### config.mk
export PLATFORM = asap7
export DESIGN_NAME = ext_periph_regbank_flat
export DESIGN_NICKNAME = d
export VERILOG_FILES = /design/src/rtl/ext_periph_regbank_if.sv /design/src/rtl/ext_periph_regbank.sv /design/src/flat_wrapper.sv
export SDC_FILE = /design/constraint.sdc
export NUM_CORES = 1
export LEC_CHECK = 0
export ABC_AREA = 1
export BUFFER_PORTS_ARGS = -buffer_cell BUFx2_ASAP7_75t_R
export CAP_MARGIN = 20
export CORE_ASPECT_RATIO = 0.75
export CORE_MARGIN = 1.5
export CORE_UTILIZATION = 60
export CORNER = BC
export DETAILED_ROUTE_END_ITERATION = 16
export PLACE_DENSITY = 0.81
export SLEW_MARGIN = 30
export SYNTH_ARGS = -nofsm -noshare
export SYNTH_HDL_FRONTEND = slang
export SYNTH_SLANG_ARGS = --single-unit
### constraint.sdc
# times in ps, capacitances in fF
create_clock -name clk -period 710 [get_ports clk]
set_clock_uncertainty 10 [all_clocks]
set_input_delay 177.5 -clock clk [delete_from_list [all_inputs] [get_ports clk]]
set_output_delay 177.5 -clock clk [all_outputs]
set_load 10 [all_outputs]
### src/rtl/ext_periph_regbank_if.sv
// ext_periph_regbank_if: RVCORE_TOP external bus (strobe, byte enables, word address, write/read data)
interface ext_periph_regbank_if #(parameter int AWIDTH = 16);
    logic              EXT_EN;
    logic [3:0]        EXT_WEA;
    logic [AWIDTH-1:0] EXT_ADDR;
    logic [31:0]       EXT_DIN;
    logic [31:0]       EXT_DOUT;
    modport master (output EXT_EN, EXT_WEA, EXT_ADDR, EXT_DIN, input EXT_DOUT);
    modport slave (input EXT_EN, EXT_WEA, EXT_ADDR, EXT_DIN, output EXT_DOUT);
endinterface

### src/rtl/ext_periph_regbank.sv
// ext_periph_regbank: ID/CFG, coherent 64-bit cycle counter, mailbox FIFO, scratch regs; irq port under EXT_PERIPH_IRQ_EN
module ext_periph_regbank #(
    parameter int          AWIDTH      = 16,
    parameter int          NUM_SCRATCH = 4,
    parameter int          FIFO_DEPTH  = 8,
    parameter logic [31:0] ID_VALUE    = 32'h5253_0002
) (
    input logic clk,
    input logic rst,
    ext_periph_regbank_if.slave bus
`ifdef EXT_PERIPH_IRQ_EN
    ,
    output logic irq
`endif
);
    localparam int PW = $clog2(FIFO_DEPTH);
    localparam int FW = PW + 1;
    logic [31:0] dout_q, dout_d, ctrl_q, ctrl_d, hi_q, hi_d, rdata, scr_rd, stat;
    logic [63:0] cnt_q, cnt_d;
    logic [31:0] scr_q [NUM_SCRATCH];
    logic [31:0] scr_d [NUM_SCRATCH];
    logic [31:0] mem_q [FIFO_DEPTH];
    logic [31:0] mem_d [FIFO_DEPTH];
    logic [PW-1:0] wr_q, wr_d, rd_q, rd_d;
    logic [FW-1:0] fcnt_q, fcnt_d;
    logic ovf_q, ovf_d, udf_q, udf_d;
    logic rd_en, wr_en, empty, full;
    assign rd_en = bus.EXT_EN && bus.EXT_WEA == 4'h0;
    assign wr_en = bus.EXT_EN && bus.EXT_WEA != 4'h0;
    assign empty = fcnt_q == '0;
    assign full = fcnt_q == FW'(FIFO_DEPTH);
    assign stat = {16'h0, 8'(fcnt_q), 4'h0, ovf_q, udf_q, full, empty};
    assign bus.EXT_DOUT = dout_q;
    always_comb begin
        scr_rd = '0;
        for (int i = 0; i < NUM_SCRATCH; i++)
            if (bus.EXT_ADDR == AWIDTH'(16 + i)) scr_rd = scr_q[i];
        rdata = bus.EXT_ADDR == AWIDTH'(0) ? ID_VALUE :
                bus.EXT_ADDR == AWIDTH'(1) ? {8'(NUM_SCRATCH), 8'(FIFO_DEPTH), 16'h0001} :
                bus.EXT_ADDR == AWIDTH'(2) ? cnt_q[31:0] :
                bus.EXT_ADDR == AWIDTH'(3) ? hi_q :
                bus.EXT_ADDR == AWIDTH'(4) ? (empty ? 32'h0 : mem_q[rd_q]) :
                bus.EXT_ADDR == AWIDTH'(5) ? stat :
                bus.EXT_ADDR == AWIDTH'(6) ? ctrl_q : scr_rd;
    end
    always_comb begin
        dout_d = dout_q;
        ctrl_d = ctrl_q;
        cnt_d = ctrl_q[0] ? cnt_q + 64'd1 : cnt_q;
        hi_d = hi_q;
        scr_d = scr_q;
        mem_d = mem_q;
        wr_d = wr_q;
        rd_d = rd_q;
        fcnt_d = fcnt_q;
        ovf_d = ovf_q;
        udf_d = udf_q;
        if (rd_en) begin
            dout_d = rdata;
            if (bus.EXT_ADDR == AWIDTH'(2)) hi_d = cnt_q[63:32];
            if (bus.EXT_ADDR == AWIDTH'(4)) begin
                udf_d = udf_q | empty;
                rd_d = empty ? rd_q : rd_q + 1'b1;
                fcnt_d = empty ? fcnt_q : fcnt_q - 1'b1;
            end
        end
        if (wr_en) begin
            if (bus.EXT_ADDR == AWIDTH'(4)) begin
                ovf_d = ovf_q | full;
                if (!full) mem_d[wr_q] = bus.EXT_DIN;
                wr_d = full ? wr_q : wr_q + 1'b1;
                fcnt_d = full ? fcnt_q : fcnt_q + 1'b1;
            end
            if (bus.EXT_ADDR == AWIDTH'(5)) begin
                ovf_d = ovf_q & ~bus.EXT_DIN[3];
                udf_d = udf_q & ~bus.EXT_DIN[2];
            end
            if (bus.EXT_ADDR == AWIDTH'(6) && bus.EXT_WEA[0]) begin
                ctrl_d = {29'h0, bus.EXT_DIN[2], 1'b0, bus.EXT_DIN[0]};
                if (bus.EXT_DIN[1]) begin
                    wr_d = '0;
                    rd_d = '0;
                    fcnt_d = '0;
                end
            end
            for (int i = 0; i < NUM_SCRATCH; i++)
                for (int b = 0; b < 4; b++)
                    if (bus.EXT_ADDR == AWIDTH'(16 + i) && bus.EXT_WEA[b])
                        scr_d[i][8*b +: 8] = bus.EXT_DIN[8*b +: 8];
        end
    end
    always_ff @(posedge clk) begin
        if (rst) begin
            dout_q <= '0;
            ctrl_q <= 32'h1;
            cnt_q <= '0;
            hi_q <= '0;
            for (int i = 0; i < NUM_SCRATCH; i++) scr_q[i] <= '0;
            wr_q <= '0;
            rd_q <= '0;
            fcnt_q <= '0;
            ovf_q <= 1'b0;
            udf_q <= 1'b0;
        end else begin
            dout_q <= dout_d;
            ctrl_q <= ctrl_d;
            cnt_q <= cnt_d;
            hi_q <= hi_d;
            scr_q <= scr_d;
            wr_q <= wr_d;
            rd_q <= rd_d;
            fcnt_q <= fcnt_d;
            ovf_q <= ovf_d;
            udf_q <= udf_d;
        end
        mem_q <= mem_d;
    end
`ifdef EXT_PERIPH_IRQ_EN
    logic irq_q, irq_d;
    assign irq_d = ctrl_q[2] & (~empty | ovf_q);
    always_ff @(posedge clk) irq_q <= rst ? 1'b0 : irq_d;
    assign irq = irq_q;
`endif
endmodule
### src/flat_wrapper.sv
// flat-port wrapper written by rule: the top's interface ports become plain ports
module ext_periph_regbank_flat 
#(
    parameter int          AWIDTH      = 16,
    parameter int          NUM_SCRATCH = 4,
    parameter int          FIFO_DEPTH  = 8,
    parameter logic [31:0] ID_VALUE    = 32'h5253_0002
)
  (clk, rst, bus_EXT_EN, bus_EXT_WEA, bus_EXT_ADDR, bus_EXT_DIN, bus_EXT_DOUT);
  ext_periph_regbank_if #(.AWIDTH(AWIDTH)) bus_i ();
  input logic clk;
  input logic rst;
  input wire logic [$bits(bus_i.EXT_EN)-1:0] bus_EXT_EN;
  input wire logic [$bits(bus_i.EXT_WEA)-1:0] bus_EXT_WEA;
  input wire logic [$bits(bus_i.EXT_ADDR)-1:0] bus_EXT_ADDR;
  input wire logic [$bits(bus_i.EXT_DIN)-1:0] bus_EXT_DIN;
  output wire logic [$bits(bus_i.EXT_DOUT)-1:0] bus_EXT_DOUT;
  assign bus_i.EXT_EN = bus_EXT_EN;
  assign bus_i.EXT_WEA = bus_EXT_WEA;
  assign bus_i.EXT_ADDR = bus_EXT_ADDR;
  assign bus_i.EXT_DIN = bus_EXT_DIN;
  assign bus_EXT_DOUT = bus_i.EXT_DOUT;
  ext_periph_regbank #(.AWIDTH(AWIDTH), .NUM_SCRATCH(NUM_SCRATCH), .FIFO_DEPTH(FIFO_DEPTH), .ID_VALUE(ID_VALUE)) u_core (.clk(clk), .rst(rst), .bus(bus_i));
endmodule
==> results of run 1 <==
==> metrics by stage <==
stage	instances	total power (µW)	worst slack [ps]
finish	3128	2000	213
global placement	3079	1210	176
global route	3128	2020	234
floorplan	2994	1200	320
CTS	3126	2000	263
detailed placement	3079	1210	175
==> path summary, 6_finish.rpt <==
| kind | to | slack, ps | cells after the start |
|---|---|---|---|
| setup / recovery | u_core.mem_q[105] | 213 | 13 |
| hold / removal | u_core.mem_q[186] | 24 | 1 |
| setup reg to reg | u_core.mem_q[107] | 299 | 11 |
| hold reg to reg | u_core.mem_q[186] | 24 | 1 |
==> power groups by stage <==
stage                     registers [µW]  clock network (µW)  logic, µW
after global routing                1110                 850       61.9
after floorplan                     1160                   0       47.3
after global placement              1160                   0       58.7
after detailed placement            1160                   0       59.1
after CTS                           1120                 821       59.3
final                               1110                 824       60.2
==> sequential cells by signal, summed over array words and instances (netlist names) <==
register             cells
u_core.wr_q              3
u_core.cnt_q            64
u_core.mem_q           256
u_core.ctrl_q            2
u_core.udf_q             1
u_core.ovf_q             1
u_core.fcnt_q            4
u_core.scr_q           128
u_core.rd_q              3
u_core.hi_q             32
u_core.bus.EXT_DOUT     32
==> layout by cell type (no fill, tap or decap), types with 7 or more instances in the layout <==
cell type  netlist  layout
INVx1          239     236
BUFx2          192      89
AND2x2          37      37
OA21x2          40      40
OA22x2           7       7
INVx2            9      11
OR2x2            8       8
DFFHQNx1       526     524
NOR3x1          12      12
AO21x1         592     592
OAI21x1        250     250
NAND3x1         19      19
AOI21x1        100     100
AND3x1          77      77
OAI22x1         24      24
NAND2x1        336     336
OA211x2        163     163
OR4x1           16      16
INVx3            4       9
BUFx16f          0      26
BUFx3           24      29
NOR2x2           7       7
NAND2x2         11      11
NOR2x1         255     255
==> final cells by class <==
cell class                      instances  area (µm²)
Sequential cell                       526         153
Clock buffer                           38        10.3
Multi-Input combinational cell       1979         195
Timing Repair Buffer                  122        10.2
Tap cell                              201        5.86
Clock inverter                          9        1.09
Inverter                              253        11.4
Fill cell                            3072         239
==> worst register-to-register path, stage delays in order, from the launching register on <==
cell      delay [ps]
DFFHQNx1          42
INVx1             22
NOR2x1            19
AND2x2            23
INVx1             17
AND2x4            20
AND3x4            33
BUFx3            100
NAND2x1           17
BUFx3             43
NOR2x1            42
AO21x1            15
==> logic make-up after synthesis <==
family / Yosys count
buf+inv: 489
flops: 526
simple gates: 792
compound gates: 1185
xor+xnor: 2
==> routing by layer <==
layer  wire length [µm]  track usage [%]
M6                    0                0
M4                 1060             2.16
M7                    0                0
M3                 4190             25.9
M2                 3200             31.5
M5                  178             1.60
==> reports/qor.csv, run 1 <==
metric;value;unit
CP required;771;ps
Async SR Flop Fraction;0;%
Slew HR;30.9;%
Layout Utilization;61.9;%
Hold Crit Start;u_core.mem_q[186];
final hold slack;24.3;ps
Crit. Startpoint;bus_EXT_ADDR[14];
Worst-path clk slew;17;ps
post-synth cell types;41;
CTS H-tree lvls;1;
post-synthesis sequential area ratio;40.4;%
Net Sw Frac;22.7;%
setup_tns;0;ps
R2R Path Start;u_core.fcnt_q[2];
maximum vdd drop;3080;µV
worst-margin pin slew;221;ps
cts hold-fix bufs;0;
fraction of the mapped netlist area in adder cells;0;%
combinational family with the most area after synthesis;compound AO/OA/AOI/OAI gates;
Mapped Area;379;µm²
DRT Pass-1 Iters;7;
die span in x;32.0;µm
Clk pwr share;41.2;%
FF+latch count, synth;526;
CTS tree;built;
global placer's final weighted congestion;0.595;
layout cell share with drive strength beyond 1;16.1;%
Max Freq;2.01;GHz
Die H;24.8;µm
Core Box Area;626;µm²
CTS root buf;BUFx8;
top-count cell post-synth;AO21x1;
vias per inst;8.55;
worst-path maximum fanout;46;
Flop pwr share;55.7;%
Tmin final;497;ps
post-synthesis net count;3049;
hpwl dp;5930;µm
CP max-delay cell;BUFx3;
P_int;1550;µW
IO Pins;87;
final hold vios;0;
CTS Buffer Depth;3;
I/O Buffers;86;
RSZ-0062 raised after global routing;false;
Routed WL per cell;2.76;µm
TritonCTS buffer count;26;
XOR/XNOR share of the synthesized area;0.0846;%
worst min path class;flop to flop;
number of max-cap violations;0;
# DRC;0;
largest net degree at the start of global routing;132;
Rows;80;
Final setup viols;0;
max incr delay on CP;58;ps
kind of cell adding the most delay to the critical path;simple AND/OR/NAND/NOR gates;
cells along the critical path;BUFx2 -> NOR2x2 -> NAND2x2 -> NOR2x2 -> NAND2x2 -> NOR2x2 -> AND2x4 -> AND3x4 -> BUFx3 -> NAND2x1 -> BUFx3 -> NOR2x1 -> AO21x1;
Leakage;0.261;µW
cell taking the most area after synthesis;DFFHQNx1;
Crit path top cell by count;NOR2x2;
ant diodes;0;
finished layout cell area;388;µm²
worst path bufs/invs;3;
Syn-to-layout area delta;2.24;%
final net count;2963;
die area;793;µm²
list of most frequent post-synthesis cells;AO21x1, DFFHQNx1, NAND2x1;
first-pass GRT wire length;13100;µm
post-CTS sizing;0;
Slew Limit Fails;0;
final period utilization;70.0;%
via count;26700;
CP Data Arrival Time;558;ps
critical path class;input port to flop;
CP Capture Type;flop;
ys flop type;DFFHQNx1;
Skew-Pair Late Insertion Delay;80;ps
Cells after Synth;2994;
total track usage;12.6;%
Area after DPL;376;µm²
Initial Util;60.5;%
Synth top area share;40.4;%
Power per Cell Area;5160;nW/µm²
post-synthesis compound-gate area fraction;32.0;%
status;completed;
number of DRC markers in iteration 0;747;
Yosys Warn Count;1;
Final ANT Viol Nets;0;
total grt overflow;0;
Post-Route WL;8630;µm
Switch Pwr;453;µW
vias in the first global route;23900;
top area cells in the synthesized netlist;DFFHQNx1, AO21x1, NAND2x1;
Comb pwr share;3.0;%
CTS sink count;526;
startpoint types;input port;
post-CTS setup buffers;0;
simple-gate area share of the yosys netlist;19.4;%
Mapped Avg Cell Area;0.127;µm²
No activity file was read; power rests on OpenSTA's default activity.
==> run 2: changes to the inputs <==
CORE_UTILIZATION = 56   (was 60)
PLACE_DENSITY = 0.8   (was 0.81)
clock period = 450 ps   (was 710 ps; I/O delays follow)
==> run 2 against run 1 <==
Net effect: routed wire length increased by 0.35%; combinational power increased by 60%; non-clock buffer count increased by 23; power increased by 56%; largest cell class unchanged; cell area increased by 0.65%; die area increased by 6.4%; first-iteration DRC count increased by 1.5%.
==> reports/qor.csv, run 2 (synthesized netlist as in run 1, its figures left out) <==
metric;value;unit;change
Area after DPL;378;µm²;+0.71%
final hold vios;0;;unchanged
max incr delay on CP;33;ps;-25 ps
Initial Util;56.4;%;-4.2 points
die span in x;33.0;µm;+3.2%
Power per Cell Area;7970;nW/µm²;+55%
final net count;2985;;+0.74%
CTS sink count;526;;unchanged
global placer's final weighted congestion;0.622;;+4.5%
CTS tree;built;;
CP Data Arrival Time;386;ps;-172 ps
# DRC;0;;unchanged
startpoint types;input port;;
Tmin final;333;ps;
TritonCTS buffer count;25;;-3.8%
setup_tns;0;ps;unchanged
via count;26800;;+0.29%
Layout Utilization;58.0;%;-3.9 points
Skew-Pair Late Insertion Delay;77;ps;-2 ps
CP Capture Type;flop;;
worst min path class;flop to flop;;
Regs by FF count;u_core.mem_q (256), u_core.scr_q (128), u_core.cnt_q (64);;
maximum vdd drop;4230;µV;+37%
Post-Route WL;8660;µm;+0.35%
cells along the critical path;BUFx2 -> NOR2x1 -> NAND2x2 -> NOR2x2 -> NAND2x2 -> NOR2x2 -> AND2x4 -> AND3x4 -> NAND2x2 -> INVx3 -> BUFx6f -> NOR2x1 -> AO21x1;;
Slew HR;48.0;%;+17 points
worst path bufs/invs;3;;unchanged
post-CTS setup buffers;0;;unchanged
post-CTS sizing;0;;unchanged
IO Pins;87;;unchanged
worst-margin pin slew;166;ps;-54.9 ps
CTS Buffer Depth;3;;unchanged
Worst-path clk slew;20;ps;+2 ps
critical path class;input port to flop;;
Core Box Area;673;µm²;+7.4%
Die H;25.5;µm;+3.1%
commonest non-fill, non-tap cell in the layout;AO21x1;;
number of max-cap violations;0;;unchanged
Crit path top cell by count;NAND2x2;;
DRT Pass-1 Iters;4;;-3
CP required;502;ps;-269 ps
Largest register FFs;256;;unchanged
Final setup viols;0;;unchanged
Slew Limit Fails;0;;unchanged
vias in the first global route;23900;;+0.17%
CTS H-tree lvls;1;;unchanged
Syn-to-layout area delta;2.91;%;
Routed WL per cell;2.74;µm;-0.54%
number of DRC markers in iteration 0;758;;+1.5%
worst-path maximum fanout;35;;-24%
status;completed;;
total grt overflow;0;;unchanged
CP max-delay cell;AND3x4;;
finished layout cell area;390;µm²;+0.65%
hpwl dp;6170;µm;+4.0%
most flop-heavy register;u_core.mem_q;;
die area;844;µm²;+6.4%
kind of cell adding the most delay to the critical path;simple AND/OR/NAND/NOR gates;;
CTS root buf;BUFx8;;
I/O Buffers;86;;unchanged
most frequent cells in the layout;AO21x1, DFFHQNx1, NAND2x1;;
cts hold-fix bufs;0;;unchanged
ant diodes;0;;unchanged
RSZ-0062 raised after global routing;false;;
vias per inst;8.50;;-0.60%
Leakage;0.265;µW;+1.6%
layout cell share with drive strength beyond 1;16.7;%;+0.60 points
Rows;83;;+3.8%
FF-to-FF setup slack;125;ps;-174 ps
Final ANT Viol Nets;0;;unchanged
first-pass GRT wire length;13100;µm;+0.11%
final period utilization;74.1;%;
Max Freq;3.00;GHz;
largest net degree at the start of global routing;133;;+0.76%
total track usage;12.0;%;-0.62 points
-- run 2: changes by cell type in the layout (fill, tap and decap cells not counted), sizes merged --
cell,delta
CKINVDC,-1
BUF,+22
-- run 2: path summary, 6_finish.rpt --
check / from / to / cells after the start
min reg2reg: u_core.mem_q[2] / u_core.mem_q[2] / 1
max: bus_EXT_ADDR[10] / u_core.mem_q[179] / 13
max reg2reg: u_core.rd_q[0] / u_core.bus.EXT_DOUT[23] / 9
min: u_core.mem_q[2] / u_core.mem_q[2] / 1
-- run 2: per-layer routing --
| layer | wire (µm) | global-route usage, % | part of all wire (%) |
|---|---|---|---|
| M7 | 0 | 0 | 0 |
| M5 | 187 | 1.65 | 2.2 |
| M3 | 4090 | 23.8 | 47 |
| M6 | 0 | 0 | 0 |
| M4 | 1150 | 2.20 | 13 |
| M2 | 3230 | 30.8 | 37 |
-- run 2: layout make-up --
class                      instances  area (µm²)
fill                            3269         283
multi-input combinational       1979         195
sequential                       526         153
timing repair buffer             145        13.2
inverter                         253        11.4
clock buffer                      37        9.96
tap                              208        6.07
clock inverter                     8       0.671
-- run 2: per-stage QoR --
stage | hold slack (ps) | cells | setup slack (ps) | total power (µW)
global placement | 24.2 | 3106 | 51.0 | 1920
CTS | 24.7 | 3151 | 125 | 3110
finish | 24.4 | 3156 | 117 | 3110
global route | 25.5 | 3156 | 110 | 3150
detailed placement | 24.6 | 3106 | 44.3 | 1920
floorplan | 23.1 | 2994 | 125 | 1900
-- run 2: report_power, final --
part           internal, µW  switching, µW  total, µW
logic                  21.3           74.8       96.2
registers              1750           1.77       1760
clock network           634            622       1260
==> run 3: changes to the inputs <==
clock period = 295 ps   (was 450 ps; I/O delays follow)
==> run 3 against run 2 <==
Net effect: largest cell class unchanged; first-iteration DRC count shrank 19%; utilization is 2.0 points higher; count of clock-buffer cells in the layout increased by 2; combinational power rose by 59%; sequential power rose by 52%; critical path depth decreased by 2; worst setup slack got worse by 100 ps.
==> reports/qor.csv, run 3 (synthesized netlist as in run 1, its figures left out) <==
metric;value;unit;change
worst-margin pin slew;188;ps;+21.7 ps
Crit. Startpoint;u_core.fcnt_q[1];;
max incr delay on CP;47;ps;+14 ps
CTS root buf;BUFx8;;
vias in the first global route;24300;;+1.8%
worst min path class;input port to flop;;
Net Sw Frac;22.3;%;-0.21 points
Leakage;0.288;µW;+8.4%
final net count;3098;;+3.8%
hpwl dp;6440;µm;+4.5%
commonest non-fill, non-tap cell in the layout;AO21x1;;
number of DRC markers in iteration 0;614;;-19%
I/O Buffers;86;;unchanged
worst path bufs/invs;4;;+1
Die H;25.5;µm;unchanged
Clk pwr share;40.4;%;about the same
critical path class;flop to flop;;
Regs by FF count;u_core.mem_q (256), u_core.scr_q (128), u_core.cnt_q (64);;
Comb pwr share;3.2;%;about the same
Crit path top cell by count;BUFx6f;;
cells along the critical path;NAND2x1 -> NOR2x1 -> AND2x2 -> INVx1 -> AND2x4 -> AND3x4 -> BUFx3 -> NAND2x2 -> BUFx6f -> BUFx6f -> OAI21x1;;
Slew HR;41.3;%;-6.8 points
# DRC;0;;unchanged
P_int;3690;µW;+53%
total grt overflow;0;;unchanged
Routed WL per cell;2.67;µm;-2.6%
Flop pwr share;56.4;%;about the same
Skew-Pair Late Insertion Delay;77;ps;about the same
cts hold-fix bufs;0;;unchanged
post-CTS setup buffers;0;;unchanged
status;completed;;
most flop-heavy register;u_core.mem_q;;
Largest register FFs;256;;unchanged
CTS Buffer Depth;3;;unchanged
CP max-delay cell;DFFHQNx1;;
worst-path maximum fanout;8;;-77%
RSZ-0062 raised after global routing;false;;
post-CTS sizing;0;;unchanged
via count;27200;;+1.4%
Final setup viols;0;;unchanged
vias per inst;8.32;;-2.0%
CTS tree;built;;
Switch Pwr;1060;µW;+51%
final period utilization;95.7;%;
Initial Util;56.4;%;unchanged
largest net degree at the start of global routing;75;;-44%
first-pass GRT wire length;13300;µm;+1.2%
CP Capture Type;flop;;
M2 WL;3170;µm;-2.1%
die span in x;33.0;µm;unchanged
R2R Path Start;u_core.fcnt_q[1];;
global placer's final weighted congestion;0.609;;-2.2%
number of max-cap violations;0;;unchanged
total track usage;12.1;%;+0.12 points
WL M4;1300;µm;+13%
ant diodes;0;;unchanged
Final ANT Viol Nets;0;;unchanged
most frequent cells in the layout;AO21x1, DFFHQNx1, NAND2x1;;
TritonCTS buffer count;25;;unchanged
M3 WL post-DR;4090;µm;+0.20%
kind of cell adding the most delay to the critical path;simple AND/OR/NAND/NOR gates;;
Worst-path clk slew;16;ps;-4 ps
startpoint types;flop;;
CTS sink count;526;;unchanged
CP required;344;ps;-158 ps
Hold Crit Start;bus_EXT_DIN[11];;
Rows;83;;unchanged
maximum vdd drop;6890;µV;+63%
Post-Route WL;8730;µm;+0.85%
finished layout cell area;403;µm²;+3.4%
dpl cells;3224;;+3.8%
IO Pins;87;;unchanged
Syn-to-layout area delta;6.38;%;
Power per Cell Area;11800;nW/µm²;+48%
DRT Pass-1 Iters;4;;unchanged
CTS H-tree lvls;1;;unchanged
layout cell share with drive strength beyond 1;19.7;%;+3.0 points
CP Data Arrival Time;331;ps;-54 ps
Max Freq;3.54;GHz;
final hold slack;8.66;ps;-15.7 ps
Tmin final;282;ps;
Layout Utilization;60.0;%;+2.0 points
final cell count without fillers;3268;;+3.5%
die area;844;µm²;unchanged
Area after DPL;393;µm²;+3.8%
Slew Limit Fails;0;;unchanged
final hold vios;0;;unchanged
Core Box Area;673;µm²;unchanged
==> run 3: worst register-to-register path: stages (launching register included) <==
cell	delay, ps
DFFHQNx1	47
NAND2x1	19
NOR2x1	15
AND2x2	23
INVx1	18
AND2x4	21
AND3x4	26
BUFx3	23
NAND2x2	10
BUFx6f	18
BUFx6f	22
OAI21x1	12
==> run 3: worst paths after layout <==
path,to,slack (ps),cells after the start
max,u_core.mem_q[248],13,11
max reg2reg,u_core.mem_q[248],13,11
min,u_core.mem_q[11],9,2
min reg2reg,u_core.mem_q[165],25,1
==> run 3: per-stage QoR <==
step / worst slack, ps / TNS [ps] / total power, µW
after floorplan: 8.95 / 0 / 2890
after global placement: -3.11 / -64.5 / 2930
after detailed placement: -5.79 / -267 / 2930
after CTS: 16.9 / 0 / 4750
after global routing: 3.88 / 0 / 4810
final: 12.7 / 0 / 4750
==> run 3: cell type report <==
class | count | area [µm²]
repair buffers | 258 | 26.4
well taps | 208 | 6.07
clock inverters | 5 | 0.408
clock buffers | 39 | 10.2
inverters | 253 | 11.4
flip-flops and latches | 526 | 153
fillers | 3177 | 269
multi-input cells | 1979 | 195
==> run 3: metal layers <==
layer,part of all wire [%],vias up,track usage [%]
M1,-,10200,-
M2,36,14800,30.7
M3,47,2052,23.8
M4,15,154,3.12
M5,2.0,4,1.46
M6,0.034,0,0
M7,0,-,0
==> run 3: power groups by stage <==
| stage | sequential, µW | combinational, µW | clock [µW] |
|---|---|---|---|
| 6_report | 2680 | 153 | 1920 |
| 5_1_grt | 2680 | 158 | 1980 |
| 4_1_cts | 2690 | 152 | 1910 |
| 3_5_place_dp | 2780 | 152 | 0 |
| 3_3_place_gp | 2780 | 150 | 0 |
| 2_1_floorplan | 2780 | 114 | 0 |
